`src/rtl/mips_multicycle_control.sv`:
```
// Multicycle MIPS control FSM: sequences add/sub/slt/nor/addi/andi/lui/lw/sw/beq/bne/j/jr/jal/nop
// over a shared ALU/memory datapath, with a memory ready handshake, access timeout and sticky trap.
module mips_multicycle_control #(
  parameter int unsigned MEM_HANDSHAKE = 1,
  parameter int unsigned MEM_TIMEOUT   = 15,
  parameter int unsigned CNT_W         = $clog2(MEM_TIMEOUT + 2)
) (
  input  logic       clk,
  input  logic       rst_n,
  input  logic [5:0] op_in,
  input  logic [5:0] func_in,
  input  logic       mem_ready_in,
  output logic       pcWrite_out,
  output logic       pcWriteCond_out,
  output logic       bne_out,
  output logic       IorD_out,
  output logic       irWrite_out,
  output logic       memRead_out,
  output logic       memWrite_out,
  output logic       memToReg_out,
  output logic       regDst_out,
  output logic       regWrite_out,
  output logic       jal_out,
  output logic       ALUSrcA_out,
  output logic [1:0] ALUSrcB_out,
  output logic       extCntrl_out,
  output logic [3:0] ALUCntrl_out,
  output logic [1:0] PCSource_out,
  output logic [1:0] trap_cause_out,
  output logic [3:0] state_out
);

  typedef enum logic [3:0] {
    S_RST      = 4'd0,
    S_FETCH    = 4'd1,
    S_DECODE   = 4'd2,
    S_EXEC_R   = 4'd3,
    S_WB_R     = 4'd4,
    S_EXEC_I   = 4'd5,
    S_WB_I     = 4'd6,
    S_MEM_ADDR = 4'd7,
    S_MEM_RD   = 4'd8,
    S_MEM_WB   = 4'd9,
    S_MEM_WR   = 4'd10,
    S_BRANCH   = 4'd11,
    S_JUMP     = 4'd12,
    S_JUMP_REG = 4'd13,
    S_JAL      = 4'd14,
    S_TRAP     = 4'd15
  } state_t;

  localparam logic [3:0] ALU_AND = 4'b0000;
  localparam logic [3:0] ALU_ADD = 4'b0010;
  localparam logic [3:0] ALU_SUB = 4'b0110;
  localparam logic [3:0] ALU_SLT = 4'b0111;
  localparam logic [3:0] ALU_NOR = 4'b1100;
  localparam logic [3:0] ALU_LUI = 4'b1111;

  localparam logic [1:0] CAUSE_NONE    = 2'b00;
  localparam logic [1:0] CAUSE_ILLEGAL = 2'b01;
  localparam logic [1:0] CAUSE_TIMEOUT = 2'b10;

  state_t           state, state_nxt;
  logic [1:0]       cause, cause_nxt;
  logic [CNT_W-1:0] wait_cnt;
  logic             ready;
  logic             mem_state;
  logic             timeout_hit;

  assign ready       = (MEM_HANDSHAKE != 0) ? mem_ready_in : 1'b1;
  assign mem_state   = (state == S_FETCH) || (state == S_MEM_RD) || (state == S_MEM_WR);
  assign timeout_hit = (MEM_TIMEOUT != 0) && (wait_cnt == CNT_W'(MEM_TIMEOUT));

  always_ff @(posedge clk or negedge rst_n) begin
    if (!rst_n) begin
      state    <= S_RST;
      cause    <= CAUSE_NONE;
      wait_cnt <= '0;
    end else begin
      state <= state_nxt;
      cause <= cause_nxt;
      // Any state change clears the count, which covers entry into each memory state.
      if (state_nxt != state)
        wait_cnt <= '0;
      else if (mem_state && !ready && (wait_cnt != '1))
        wait_cnt <= wait_cnt + 1'b1;
    end
  end

  // Next-state and trap-cause logic
  always_comb begin
    state_nxt = state;
    cause_nxt = cause;
    unique case (state)
      S_RST: state_nxt = S_FETCH;
      S_FETCH, S_MEM_RD, S_MEM_WR: begin
        if (ready) begin
          if (state == S_FETCH)       state_nxt = S_DECODE;
          else if (state == S_MEM_RD) state_nxt = S_MEM_WB;
          else                        state_nxt = S_FETCH;
        end else if (timeout_hit) begin
          state_nxt = S_TRAP;
          cause_nxt = CAUSE_TIMEOUT;
        end
      end
      S_DECODE: begin
        unique case (op_in)
          6'h00: begin
            unique case (func_in)
              6'h20, 6'h22, 6'h2a, 6'h27: state_nxt = S_EXEC_R;
              6'h08:                      state_nxt = S_JUMP_REG;
              6'h00:                      state_nxt = S_FETCH;
              default: begin
                state_nxt = S_TRAP;
                cause_nxt = CAUSE_ILLEGAL;
              end
            endcase
          end
          6'h08, 6'h0c, 6'h0f: state_nxt = S_EXEC_I;
          6'h23, 6'h2b:        state_nxt = S_MEM_ADDR;
          6'h04, 6'h05:        state_nxt = S_BRANCH;
          6'h02:               state_nxt = S_JUMP;
          6'h03:               state_nxt = S_JAL;
          default: begin
            state_nxt = S_TRAP;
            cause_nxt = CAUSE_ILLEGAL;
          end
        endcase
      end
      S_EXEC_R:   state_nxt = S_WB_R;
      S_EXEC_I:   state_nxt = S_WB_I;
      S_MEM_ADDR: state_nxt = (op_in == 6'h2b) ? S_MEM_WR : S_MEM_RD;
      S_TRAP:     state_nxt = S_TRAP;
      default:    state_nxt = S_FETCH;
    endcase
  end

  // Moore output decode, refined by op/func where the datapath needs it
  always_comb begin
    pcWrite_out     = 1'b0;
    pcWriteCond_out = 1'b0;
    bne_out         = 1'b0;
    IorD_out        = 1'b0;
    irWrite_out     = 1'b0;
    memRead_out     = 1'b0;
    memWrite_out    = 1'b0;
    memToReg_out    = 1'b0;
    regDst_out      = 1'b0;
    regWrite_out    = 1'b0;
    jal_out         = 1'b0;
    ALUSrcA_out     = 1'b0;
    ALUSrcB_out     = 2'b00;
    extCntrl_out    = 1'b0;
    ALUCntrl_out    = ALU_AND;
    PCSource_out    = 2'b00;
    unique case (state)
      S_FETCH: begin
        memRead_out  = 1'b1;
        ALUSrcB_out  = 2'b01;
        ALUCntrl_out = ALU_ADD;
        irWrite_out  = ready;
        pcWrite_out  = ready;
      end
      S_DECODE: begin
        ALUSrcB_out  = 2'b11;
        extCntrl_out = 1'b1;
        ALUCntrl_out = ALU_ADD;
      end
      S_EXEC_R: begin
        ALUSrcA_out = 1'b1;
        unique case (func_in)
          6'h22:   ALUCntrl_out = ALU_SUB;
          6'h2a:   ALUCntrl_out = ALU_SLT;
          6'h27:   ALUCntrl_out = ALU_NOR;
          default: ALUCntrl_out = ALU_ADD;
        endcase
      end
      S_WB_R: begin
        regDst_out   = 1'b1;
        regWrite_out = 1'b1;
      end
      S_EXEC_I: begin
        ALUSrcA_out = 1'b1;
        ALUSrcB_out = 2'b10;
        unique case (op_in)
          6'h0c:   ALUCntrl_out = ALU_AND;
          6'h0f:   ALUCntrl_out = ALU_LUI;
          default: begin
            ALUCntrl_out = ALU_ADD;
            extCntrl_out = 1'b1;
          end
        endcase
      end
      S_WB_I: regWrite_out = 1'b1;
      S_MEM_ADDR: begin
        ALUSrcA_out  = 1'b1;
        ALUSrcB_out  = 2'b10;
        extCntrl_out = 1'b1;
        ALUCntrl_out = ALU_ADD;
      end
      S_MEM_RD: begin
        IorD_out    = 1'b1;
        memRead_out = 1'b1;
      end
      S_MEM_WB: begin
        memToReg_out = 1'b1;
        regWrite_out = 1'b1;
      end
      S_MEM_WR: begin
        IorD_out     = 1'b1;
        memWrite_out = 1'b1;
      end
      S_BRANCH: begin
        ALUSrcA_out     = 1'b1;
        ALUCntrl_out    = ALU_SUB;
        pcWriteCond_out = 1'b1;
        PCSource_out    = 2'b01;
        bne_out         = (op_in == 6'h05);
      end
      S_JUMP: begin
        pcWrite_out  = 1'b1;
        PCSource_out = 2'b10;
      end
      S_JUMP_REG: begin
        pcWrite_out  = 1'b1;
        PCSource_out = 2'b11;
      end
      S_JAL: begin
        pcWrite_out  = 1'b1;
        PCSource_out = 2'b10;
        regWrite_out = 1'b1;
        jal_out      = 1'b1;
      end
      default: ;
    endcase
  end

  assign trap_cause_out = cause;
  assign state_out      = state;

endmodule
```
`config.mk`:
```
export PLATFORM = ihp-sg13g2
export DESIGN_NAME = mips_multicycle_control
export DESIGN_NICKNAME = d
export VERILOG_FILES = /design/src/rtl/mips_multicycle_control.sv
export SDC_FILE = /design/constraint.sdc
export NUM_CORES = 1
export LEC_CHECK = 0
export ABC_AREA = 1
export BUFFER_PORTS_ARGS = -buffer_cell sg13g2_buf_1
export CAP_MARGIN = 20
export CORE_UTILIZATION = 47
export DETAILED_ROUTE_END_ITERATION = 8
export PLACE_DENSITY_LB_ADDON = 0.05
export SYNTH_ARGS = -nofsm -noshare
export SYNTH_HDL_FRONTEND = slang
export SYNTH_SLANG_ARGS = --single-unit
```
`constraint.sdc`:
```
create_clock -name clk -period 1.2 [get_ports clk]
set_input_delay 0.12 -clock clk [delete_from_list [all_inputs] [get_ports clk]]
set_output_delay 0.12 -clock clk [all_outputs]
set_load 0.02 [all_outputs]
```
* Word-level counts from Yosys, hierarchy flattened
Cells that the tools add are included.
** Operators by class
- Add/subtract/negate cells :: 1
- Equal/unequal tests :: 36
- Muxes and demuxes :: 34
- Reduce and logical (&&, ||, !) cells :: 27
** Operators with widths (number)
- $pmux 4 s6 :: 2
- $eq 6x6->1 const B :: 6
- $eq 4x4->1 const B :: 8
- $eq 6x4->1 const B :: 4
- $pmux 4 s3 :: 2
- $eq 4x3->1 const B :: 4
- $mux 4 :: 4
- $pmux 4 s4 :: 1
- $reduce_or 2->1 :: 8
- $eq 6x2->1 const B :: 2
- $eq 6x3->1 const B :: 2
- $logic_not 6->1 :: 2
- $mux 1 :: 12
- $pmux 2 s3 :: 2
- $reduce_or 3->1 :: 4
- $reduce_or 4->1 :: 3
- $mux 5 :: 2
- $reduce_or 9->1 :: 1
- $eq 4x2->1 const B :: 2
- $mux 2 :: 4
- $pmux 2 s2 :: 2
- $pmux 4 s2 :: 1
- $ne 2x2->1 const B :: 3
- $reduce_or 6->1 :: 1
- 12 further kinds :: 16
** Storage, ports and cells
- Register bits after elaboration :: 11
- Input bits :: 15
- Output and inout port bits :: 27
- Word-level logic and storage cells :: 101

* Longest topological paths before layout
Gate-level depths: netlist (run 1).
- Depth after elaboration :: 7
- Gate-level depth with buffers :: 14
- Depth with buffers taken out :: 14

* Worst setup path before layout (run 1)
Ideal clock, no wire load.
- Kind :: register to register
- From :: reg state[0] (netlist: state_out[0])
- To :: reg wait_cnt[0]
- Setup time :: 0.135 ns
- Arrival time :: 1.243 ns
- Data required time :: 1.065 ns
- Slack :: -0.177 ns
- Cell stages (with the launch flop) :: 11
- Path buffers :: 0
- Cells stage by stage :: dfrbpq_1 inv_4 nor2_2 nand2_2 nor2_1 inv_1 nand3_1 nand3_1 xnor2_1 nand3_1 nor3_1
** RTL lines
- start: declaration :: line 63 : state_t state, state_nxt;
- start signal: assignment :: line 80 : state <= state_nxt;
- $eq 4x1->1 :: line 94, 98
- $mux 4 :: line 98 : if (state == S_FETCH) state_nxt = S_DECODE;
- $mux 4 :: line 97 : if (ready) begin
- $pmux 4 s6 * :: line 94 : unique case (state)
- net state_nxt[0] :: line 63
- $ne 4x4->1 * :: line 83 : if (state_nxt != state)
- $mux 5 or $reduce_bool 2->1 (tied branches)
- end signal: assignment :: line 86 : wait_cnt <= wait_cnt + 1'b1;
- end: declaration :: line 65 : logic [CNT_W-1:0] wait_cnt;
Mark *: on every way through the listed nets, which the timed path passes. The rest lies on a longest branch.
A chain may end at the register's enable or synchronous reset.

* Worst setup path in the final report (run 1)
- From :: reg state[2] (netlist: state_out[2])
- To :: reg wait_cnt[3]
The elaborated chain is that of the path after synthesis.

==> qor.yml, run 1 <==
hp-class: "in2async"
whs_ps: 165
tap_cells: 0
startpoint_type: "register"
synth_nets: 198
avgViaCountPerCell: 5.38
numPortBuffers: 41
utilization_pct: 82.1
cts_made_buffers: 3
synth_cells: 183
drv_fanout: 0
grt-ovfl-total: 0
wl_metal2_mm: 3.16
status: "complete, but fails checks"
finalCritPeriodShare_pct: 111
final_common_cell: "buf_1"
drive_gt1_share_pct: 23.9
path_cells: "nor2_2 -> nand2_2 -> nand2_2 -> buf_1 -> buf_1 -> nand3_1 -> nand3_1 -> xnor2_1 -> nand3_1 -> buf_4 -> nor3_2"
root_buffer: "buf_2"
fp.dieW_um: 99.9
dieHeight_um: 99.9
grt_max_degree: 9
violations: "setup timing"
yosys-top-cells-area: "dfrbpq_1, nand3_1, nand2_1"
yosysTopAreaCellShare_pct: 27.2
firstDrtPassIters: 4
fin_ws_ps: -135
final_cell_mix: "buf_1, inv_1, nand3_1"
cts.sinks: 11
syn_area_per_cell_um2: 10.8
cp_max_fo: 7
crit_slowest_cell: "dfrbpq_2"
start_util_pct: 50.9
wl_metal3_mm: 2.68
cp-end-kind: "register"
max_stage_delay_ps: 230
fin_nets: 334
synth_seq_cells: 11
dp_hpwl_mm: 4.74
final_hold_viol_count: 0
final_cells: 318
dieArea_mm2: 0.00998
fin_setup_tns_ps: -800
slew_viol_final: 0
hold_buffers: 0
drc: 0
drt_iter0_markers: 145
worstSkewPairLatency_ps: 170
syn_to_final_growth_pct: 61.4
grt_pass1_vias: 1643
cts_tree: "done"
crit_arrival_ps: 1380
dr_wl_metal4_um: 367
gp_congestion: 0.528
skew_ps: 2.49
slew_headroom_pct: 90.9
synth_warnings: 1
cp_common_cell: "nand3_1"
design.core.area_mm2: 0.00389
clkSlewWorstSetupHoldPaths_ps: 60
design_area_mm2: 0.00320
fillers: 169
place_inst: 295
post_drt_wl_per_cell_um: 19.5
row_count: 16
routed-via-count: 1711
ant_nets: 0
grt_usage_pct: 8.47
synth.cell_area_mm2: 0.00198
ir_worst_vdd_mv: 10.9
place_area_mm2: 0.00281
antenna_found_initial: 0
synth_top_cell_by_area: "dfrbpq_1"
p_leak_nw: 65.7
worstPathRequired_ps: 1250
maxCapViolations: 0
synthDistinctLibCells: 19
htreeDepth: 1
worst-slew-pin-transition_ps: 228
diodes: 0
max_clock_freq_ghz: 0.749
ys_seq_area_share_pct: 27.2
grt_setup_unrepaired: "yes"
grt_pass1_wl_mm: 9.50
post-route-min-period_ps: 1330
power_density_mw_per_mm2: 771
clockBufferDepth: 2
final-setup-viol-count: 10
routed_wl_mm: 6.21
ios: 42
worstSetupPathType: "reg2reg"
-- sequential cells by signal, summed over array words and instances, names as in the netlist --
signal          flops
state_out           4
wait_cnt            5
trap_cause_out      2
-- layer usage --
metal | share of wire (%) | GRT usage [%] | vias to the layer above
Metal1 | - | - | 866
Metal2 | 51 | 21.6 | 775
Metal3 | 43 | 13.3 | 70
Metal4 | 5.9 | 0.0501 | 0
Metal5 | 0 | 0 | -
-- cells by family after synthesis --
kind of cell              count (synthesis)  synth area share (%)
buffers and inverters                    32                  9.35
and+or+nand+nor                         118                  52.1
xor gates and xnor gates                  4                  2.93
AOI/OAI and AO/OA                        18                  8.43
DFF                                      11                  27.2
-- cells in the mapped netlist --
library cell	count
inv_1	30
nand2_1	29
nand3_1	25
nor2_1	25
dfrbpq_1	11
nor3_1	10
o21ai_1	9
a21oi_1	8
nand2b_1	7
nor2_2	7
nand2_2	6
nor3_2	4
xnor2_1	4
inv_4	2
nor2b_1	2
a21o_1	1
and2_1	1
nand4_1	1
nor2b_2	1
-- through the flow --
| stage | total power [W] | setup slack [ps] |
|---|---|---|
| CTS | 0.00222 | -74.6 |
| global placement | 0.00193 | -37.8 |
| finish | 0.00246 | -135 |
| detailed placement | 0.00198 | -136 |
| global route | 0.00263 | -234 |
| floorplan | 0.00139 | -42.3 |
-- path summary, 6_finish.rpt --
kind	startpoint	end	slack, ps	cells past startpoint
min in group clk	trap_cause_out[0]	trap_cause_out[0]	310	2
min	rst_n	state_out[2]	170	1
min reg2reg	trap_cause_out[0]	trap_cause_out[0]	310	2
max reg2reg	state_out[2]	wait_cnt[3]	-130	11
max in group asynchronous	rst_n	wait_cnt[2]	740	2
max	state_out[2]	wait_cnt[3]	-130	11
-- power breakdown --
part | switching [W] | internal [W]
Sequential | 0.0000488 | 0.000592
Combinational | 0.000987 | 0.000704
Clock | 0.0000778 | 0.0000525
-- worst max-delay path, delay by kind of cell, from the launching register on --
kind | cells | cell delay, ps
AND/OR/NAND/NOR | 7 | 630
XOR/XNOR | 1 | 110
flip-flops | 1 | 230
buffers and inverters | 3 | 250
-- final cells by class --
class                   instances  area (um^2)  area share, %
clock buffers                   3         27.2          0.852
clock inverters                 1         5.44          0.170
inverters                      32          191           5.96
multi-input cells             140         1370           42.9
flip-flops and latches         11          546           17.1
repair buffers                131         1050           33.0
-- repair_timing --
action / in CTS / in global routing
setup buffers: 10 / 10
gates resized for setup: 17 / 27
pin swaps: 16 / 21
endpoints found under the setup margin: 11 / 17
(Power assumes the default switching activity.)
==> run 2: changes to the inputs <==
Settings changed: REMOVE_ABC_BUFFERS from default to 1.
==> run 2 against run 1 <==
  * Largest power group unchanged
  * Hold slack improved by 46 ps
  * Cell count is 0.31% lower
  * The flow still finishes with violations (setup timing)
  * Utilization shrank 1.1 points
==> qor.yml, run 2 (synthesis gave the netlist of run 1 again) <==
status: "complete, but fails checks"  # unchanged
violations: "setup timing"  # unchanged
dieHeight_um: 99.9  # unchanged
row_count: 16  # unchanged
hold_buffers: 0  # unchanged
cp-end-kind: "register"  # unchanged
slew_viol_final: 0  # unchanged
worstSetupPathType: "reg2reg"  # unchanged
design.core.area_mm2: 0.00389  # unchanged
reg2reg_from: "state_out[0]"  # was state_out[2]
cts_made_buffers: 3  # unchanged
dieArea_mm2: 0.00998  # unchanged
clkSlewWorstSetupHoldPaths_ps: 70  # was 60 ps
maxCapViolations: 0  # unchanged
tap_cells: 0  # unchanged
root_buffer: "buf_2"  # unchanged
worstPathRequired_ps: 1240  # was 1250 ps
path_cells: "buf_8 -> nand2_2 -> buf_1 -> buf_1 -> buf_1 -> buf_1 -> o21ai_1 -> nor3_1 -> nand2_1 -> xnor2_1 -> buf_8 -> nor3_2"  # was nor2_2 -> nand2_2 -> nand2_2 -> buf_1 -> buf_1 -> nand3_1 -> nand3_1 -> xnor2_1 -> nand3_1 -> buf_4 -> nor3_2
grt_pass1_vias: 1621  # was 1643
avgViaCountPerCell: 5.40  # was 5.38
worstSkewPairLatency_ps: 170  # about the same
drv_fanout: 0  # unchanged
ant_nets: 0  # unchanged
final_cell_mix: "buf_1, inv_1, nand2_1, nand3_1, buf_2"  # was buf_1, inv_1, nand3_1
crit_start: "state_out[0]"  # was state_out[2]
post-route-min-period_ps: 1430  # was 1330 ps
grt_max_degree: 8  # was 9
fillers: 171  # was 169
crit_slowest_cell: "dfrbpq_2"  # unchanged
ios: 42  # unchanged
start_util_pct: 50.9  # unchanged
syn_to_final_growth_pct: 59.3  # was 61.4%
drc: 0  # unchanged
grt_usage_pct: 8.03  # was 8.47%
diodes: 0  # unchanged
hp-class: "in2async"  # unchanged
max_clock_freq_ghz: 0.702  # was 0.749 GHz
antenna_found_initial: 0  # unchanged
routed-via-count: 1713  # was 1711
cts.sinks: 11  # unchanged
post_drt_wl_per_cell_um: 18.9  # was 19.5 um
regMostFlops: "wait_cnt"  # unchanged
utilization_pct: 81.1  # was 82.1%
design_area_mm2: 0.00315  # was 0.00320 mm^2
reg2reg_to: "wait_cnt[2]"  # was wait_cnt[3]
clockBufferDepth: 2  # unchanged
drt_iter0_markers: 120  # was 145
place_area_mm2: 0.00275  # was 0.00281 mm^2
grt_pass1_wl_mm: 8.91  # was 9.50 mm
skew_ps: 3.74  # was 2.49 ps
p_leak_nw: 68.1  # was 65.7 nW
routed_wl_mm: 6.00  # was 6.21 mm
worst-slew-pin-transition_ps: 192  # was 228 ps
power_density_mw_per_mm2: 790  # was 771 mW/mm^2
gp_congestion: 0.534  # was 0.528
cp_common_cell: "buf_1"  # was nand3_1
max_stage_delay_ps: 240  # was 230 ps
htreeDepth: 1  # unchanged
dp_hpwl_mm: 4.36  # was 4.74 mm
r2r_slack_ps: -230  # was -130 ps
final_hold_viol_count: 0  # unchanged
fin_ws_ps: -225  # was -135 ps
finalCritPeriodShare_pct: 119  # was 111%
final_common_cell: "buf_1"  # unchanged
largest_register_ffs: 5  # unchanged
final-setup-viol-count: 9  # was 10
numPortBuffers: 41  # unchanged
firstDrtPassIters: 4  # unchanged
fin_nets: 333  # was 334
drive_gt1_share_pct: 23.0  # was 23.9%
finalPower_w: 0.00249  # was 0.00246 W
ir_worst_vdd_mv: 14.5  # was 10.9 mV
fp.dieW_um: 99.9  # unchanged
cts_tree: "done"  # unchanged
startpoint_type: "register"  # unchanged
slew_headroom_pct: 92.3  # was 90.9%
crit_arrival_ps: 1470  # was 1380 ps
ff2ff_path_depth: 12  # was 11
grt_setup_unrepaired: "yes"  # unchanged
cp_max_fo: 5  # was 7
grt-ovfl-total: 0  # unchanged
==> run 2: cell count changes in the layout (fill, tap and decap cells not counted), sizes merged <==
| cell | before | now |
|---|---|---|
| buf | 134 | 133 |
==> run 2: worst max-delay path by stage <==
stage	end	slack, ps	depth (start not counted)
floorplan	wait_cnt[0]	-180	10
global placement	wait_cnt[0]	-70	8
detailed placement	wait_cnt[2]	-150	10
CTS	wait_cnt[3]	-90	13
global route	wait_cnt[1]	-320	10
finish	wait_cnt[2]	-230	12
==> run 2: layer usage <==
metal / vias to the layer above / wire (um) / share of wire, % / global-route usage, %
Metal5: - / 0 / 0 / 0
Metal4: 0 / 367 / 6.1 / 0
Metal3: 75 / 2530 / 42 / 12.3
Metal1: 859 / - / - / -
Metal2: 779 / 3110 / 52 / 20.9
==> run 2: where the power goes <==
part           switching (W)  internal (W)  total (W)
sequential         0.0000647      0.000592   0.000657
combinational       0.000976      0.000724    0.00170
clock              0.0000814     0.0000527   0.000134
==> run 2: cell type report <==
type / instances / area, um^2 / area share [%]
Clock buffer: 3 / 27.2 / 0.863
Clock inverter: 1 / 5.44 / 0.173
Inverter: 32 / 194 / 6.16
Multi-Input combinational cell: 140 / 1350 / 42.9
Sequential cell: 11 / 546 / 17.3
Timing Repair Buffer: 130 / 1030 / 32.6
==> run 2: metrics by stage <==
step                      setup slack, ps  std cells  TNS [ps]  hold slack [ps]
after floorplan                      -177        183      -887              217
after global placement              -68.2        289      -329              277
after detailed placement             -150        289      -621              298
after CTS                           -90.1        311      -476              214
after global routing                 -319        317     -2280              206
final                                -225        317     -1330              211
==> run 2: what timing repair did <==
action | CTS | global route
setup buffers | 18 | 10
endpoints found under the hold margin | 0 | 0
pin swaps | 11 | 21
setup endpoints to repair | 10 | 20
resized for setup | 19 | 30
==> run 2: worst max-delay path, delay by kind of cell, from the launching register on <==
family	cells	cell delay (ps)
AO/OA/AOI/OAI	1	60
AND/OR/NAND/NOR	4	380
buffers and inverters	6	480
flip-flops	1	240
XOR/XNOR	1	140
==> run 3: changes to the inputs <==
Settings changed: ABC_AREA 1 to default, CORE_UTILIZATION 47 to 49.
==> run 3 against run 2 <==
  * The flow now finishes without violations
  * First-iteration DRC count is 8.3% lower
  * Non-clock buffer count is 47 lower
  * Largest cell class unchanged
  * Synthesized cell count is 3.3% higher
  * Hold slack worse by 44 ps
  * Flip-flop and latch count stayed put
==> qor.yml, run 3 <==
worstSkewPairLatency_ps: 170  # about the same
regMostFlops: "wait_cnt"  # unchanged
synth_common_cells: "nand2_1, nor2_1, o21ai_1, nor3_1, a21oi_1"  # was inv_1, nand2_1, nand3_1, nor2_1, dfrbpq_1
gp_congestion: 0.510  # was 0.534
final_common_cell: "buf_1"  # unchanged
slew_headroom_pct: 90.8  # was 92.3%
drc: 0  # unchanged
synth_warnings: 1  # unchanged
p_switching_w: 0.000824  # was 0.00112 W
synth_seq_cells: 11  # unchanged
drt_iter0_markers: 110  # was 120
design_area_mm2: 0.00291  # was 0.00315 mm^2
final_cell_mix: "buf_1, nand2_1, o21ai_1"  # was buf_1, inv_1, nand2_1, nand3_1, buf_2
cp-end-kind: "primary output"  # was register
final_hold_viol_count: 0  # unchanged
cts_tree: "done"  # unchanged
p_comb_share_pct: 61.4  # was 68.3%
reg2reg_from: "state_out[1]"  # was state_out[0]
dieHeight_um: 103  # was 99.9 um
ff2ff_path_depth: 7  # was 12
row_count: 17  # was 16
synth_cells: 189  # was 183
yosysTopAreaCellShare_pct: 24.0  # was 27.2%
grt_setup_unrepaired: "yes"  # unchanged
finalPower_w: 0.00199  # was 0.00249 W
synth.cell_area_mm2: 0.00225  # was 0.00198 mm^2
routed-via-count: 1597  # was 1713
antenna_found_initial: 0  # unchanged
dr_wl_metal4_um: 207  # was 367 um
numPortBuffers: 41  # unchanged
post-route-min-period_ps: 1150  # was 1430 ps
worstPathRequired_ps: 1080  # was 1240 ps
root_buffer: "buf_2"  # unchanged
p_leak_nw: 103  # was 68.1 nW
grt-ovfl-total: 0  # unchanged
syn_area_per_cell_um2: 11.9  # was 10.8 um^2
wl_metal2_mm: 2.77  # was 3.11 mm
cp_max_fo: 8  # was 5
syn_to_final_growth_pct: 29.5  # was 59.3%
crit_arrival_ps: 1030  # was 1470 ps
finalCritPeriodShare_pct: 95.8  # was 119%
grt_pass1_vias: 1549  # was 1621
firstDrtPassIters: 4  # unchanged
worst-slew-pin-transition_ps: 231  # was 192 ps
place_area_mm2: 0.00275  # unchanged
startpoint_type: "register"  # unchanged
ys_seq_area_share_pct: 24.0  # was 27.2%
largest_register_ffs: 5  # unchanged
internal_power_w: 0.00117  # was 0.00137 W
power_frac_seq_pct: 32.1  # was 26.4%
design.core.area_mm2: 0.00432  # was 0.00389 mm^2
reg2reg_to: "wait_cnt[2]"  # unchanged
cts.sinks: 11  # unchanged
fp.dieW_um: 103  # was 99.9 um
place_ws_ps: -25.9  # was -150 ps
dp_hpwl_mm: 4.74  # was 4.36 mm
tap_cells: 0  # unchanged
htreeDepth: 1  # unchanged
status: "finished clean"  # was complete, but fails checks
worstSetupPathType: "reg2out"  # was reg2reg
maxCapViolations: 0  # unchanged
ant_nets: 0  # unchanged
max_clock_freq_ghz: 0.870  # was 0.702 GHz
hold_buffers: 0  # unchanged
r2r_slack_ps: 60  # was -230 ps
cts_made_buffers: 3  # unchanged
skew_ps: 10.3  # was 3.74 ps
grt_pass1_wl_mm: 9.10  # was 8.91 mm
post_drt_wl_per_cell_um: 20.9  # was 18.9 um
switching_share_pct: 41.4  # was 45.1%
hp-class: "in2async"  # unchanged
fin_nets: 285  # was 333
clockBufferDepth: 2  # unchanged
avgViaCountPerCell: 5.94  # was 5.40
clkPwrFrac_pct: 6.5  # was 5.4%
clkSlewWorstSetupHoldPaths_ps: 70  # about the same
grt_max_degree: 9  # was 8
slew_viol_final: 0  # unchanged
drive_gt1_share_pct: 15.2  # was 23.0%
wl_metal3_mm: 2.64  # was 2.53 mm
drv_fanout: 0  # unchanged
dieArea_mm2: 0.0106  # was 0.00998 mm^2
grt_usage_pct: 7.43  # was 8.03%
synthDistinctLibCells: 34  # was 19
ios: 42  # unchanged
routed_wl_mm: 5.62  # was 6.00 mm
fin_ws_ps: 50.6  # was -225 ps
yosys-top-cells-area: "dfrbpq_1, o21ai_1, nor3_1"  # was dfrbpq_1, nand3_1, nand2_1
synth_top_cell_by_area: "dfrbpq_1"  # unchanged
power_density_mw_per_mm2: 685  # was 790 mW/mm^2
diodes: 0  # unchanged
ys.flop_type: "dfrbpq_1"  # unchanged
final-setup-viol-count: 0  # was 9
start_util_pct: 52.1  # was 50.9%
ir_worst_vdd_mv: 8.03  # was 14.5 mV
## run 3: what timing repair did
action	4_1_cts	5_1_grt
pin swaps	1	3
gates resized for setup	8	20
endpoints found under the setup margin	7	13
setup buffers	2	2
## run 3: worst max-delay path by stage
stage | depth (start not counted) | endpoint | slack, ps | from
4_1_cts | 8 | ALUCntrl_out[1] | 2 | state_out[1]
2_1_floorplan | 6 | wait_cnt[1] | -140 | state_out[1]
6_report | 7 | ALUCntrl_out[1] | 50 | state_out[2]
3_5_place_dp | 7 | wait_cnt[1] | -30 | op_in[5]
3_3_place_gp | 7 | wait_cnt[4] | 20 | op_in[2]
5_1_grt | 7 | ALUCntrl_out[1] | -10 | state_out[2]
## run 3: worst max-delay path, stage by stage (launching register included)
cell and delay (ps):
dfrbpq_2 230, buf_8 100, nand2b_2 110, mux2_1 140, nor2_1 40, o21ai_1 90
nand2_1 60, buf_2 100
## run 3: cells by family after synthesis
group | count (synthesis) | synth area share [%]
mux | 2 | 1.61
xor+xnor | 2 | 1.29
buf+inv | 18 | 7.10
flops | 11 | 24.0
simple gates | 117 | 48.7
compound gates | 39 | 17.3
## run 3: through the flow
step | std cells | util [%] | setup TNS, ps | hold slack (ps)
6_report | 269 | 67.4 | 0 | 167
5_1_grt | 269 | 67.4 | -20.4 | 163
4_1_cts | 267 | 65.2 | 0 | 169
3_5_place_dp | 261 | 63.7 | -69.8 | 292
3_3_place_gp | 261 | 63.7 | 0 | 283
2_1_floorplan | 182 | - | -522 | 217
## run 3: power by group through the flow
stage / sequential [W] / combinational, W / clock (W)
floorplan: 0.000708 / 0.000591 / 0
global placement: 0.000628 / 0.00111 / 0
detailed placement: 0.000633 / 0.00113 / 0
CTS: 0.000632 / 0.00116 / 0.000132
global route: 0.000644 / 0.00134 / 0.000150
finish: 0.000639 / 0.00122 / 0.000129
## run 3: final cells by class
class	count	area, um^2
fill	237	1410
multi-input combinational	160	1580
sequential	11	550
timing repair buffer	83	688
clock buffer	3	27.2
inverter	11	59.9
clock inverter	1	5.44
## run 3: routing by layer
metal	vias up	share of wire, %	GRT usage (%)
Metal1	830	-	-
Metal2	720	49	19.1
Metal3	47	47	11.6
Metal4	0	3.7	0
Metal5	-	0	0
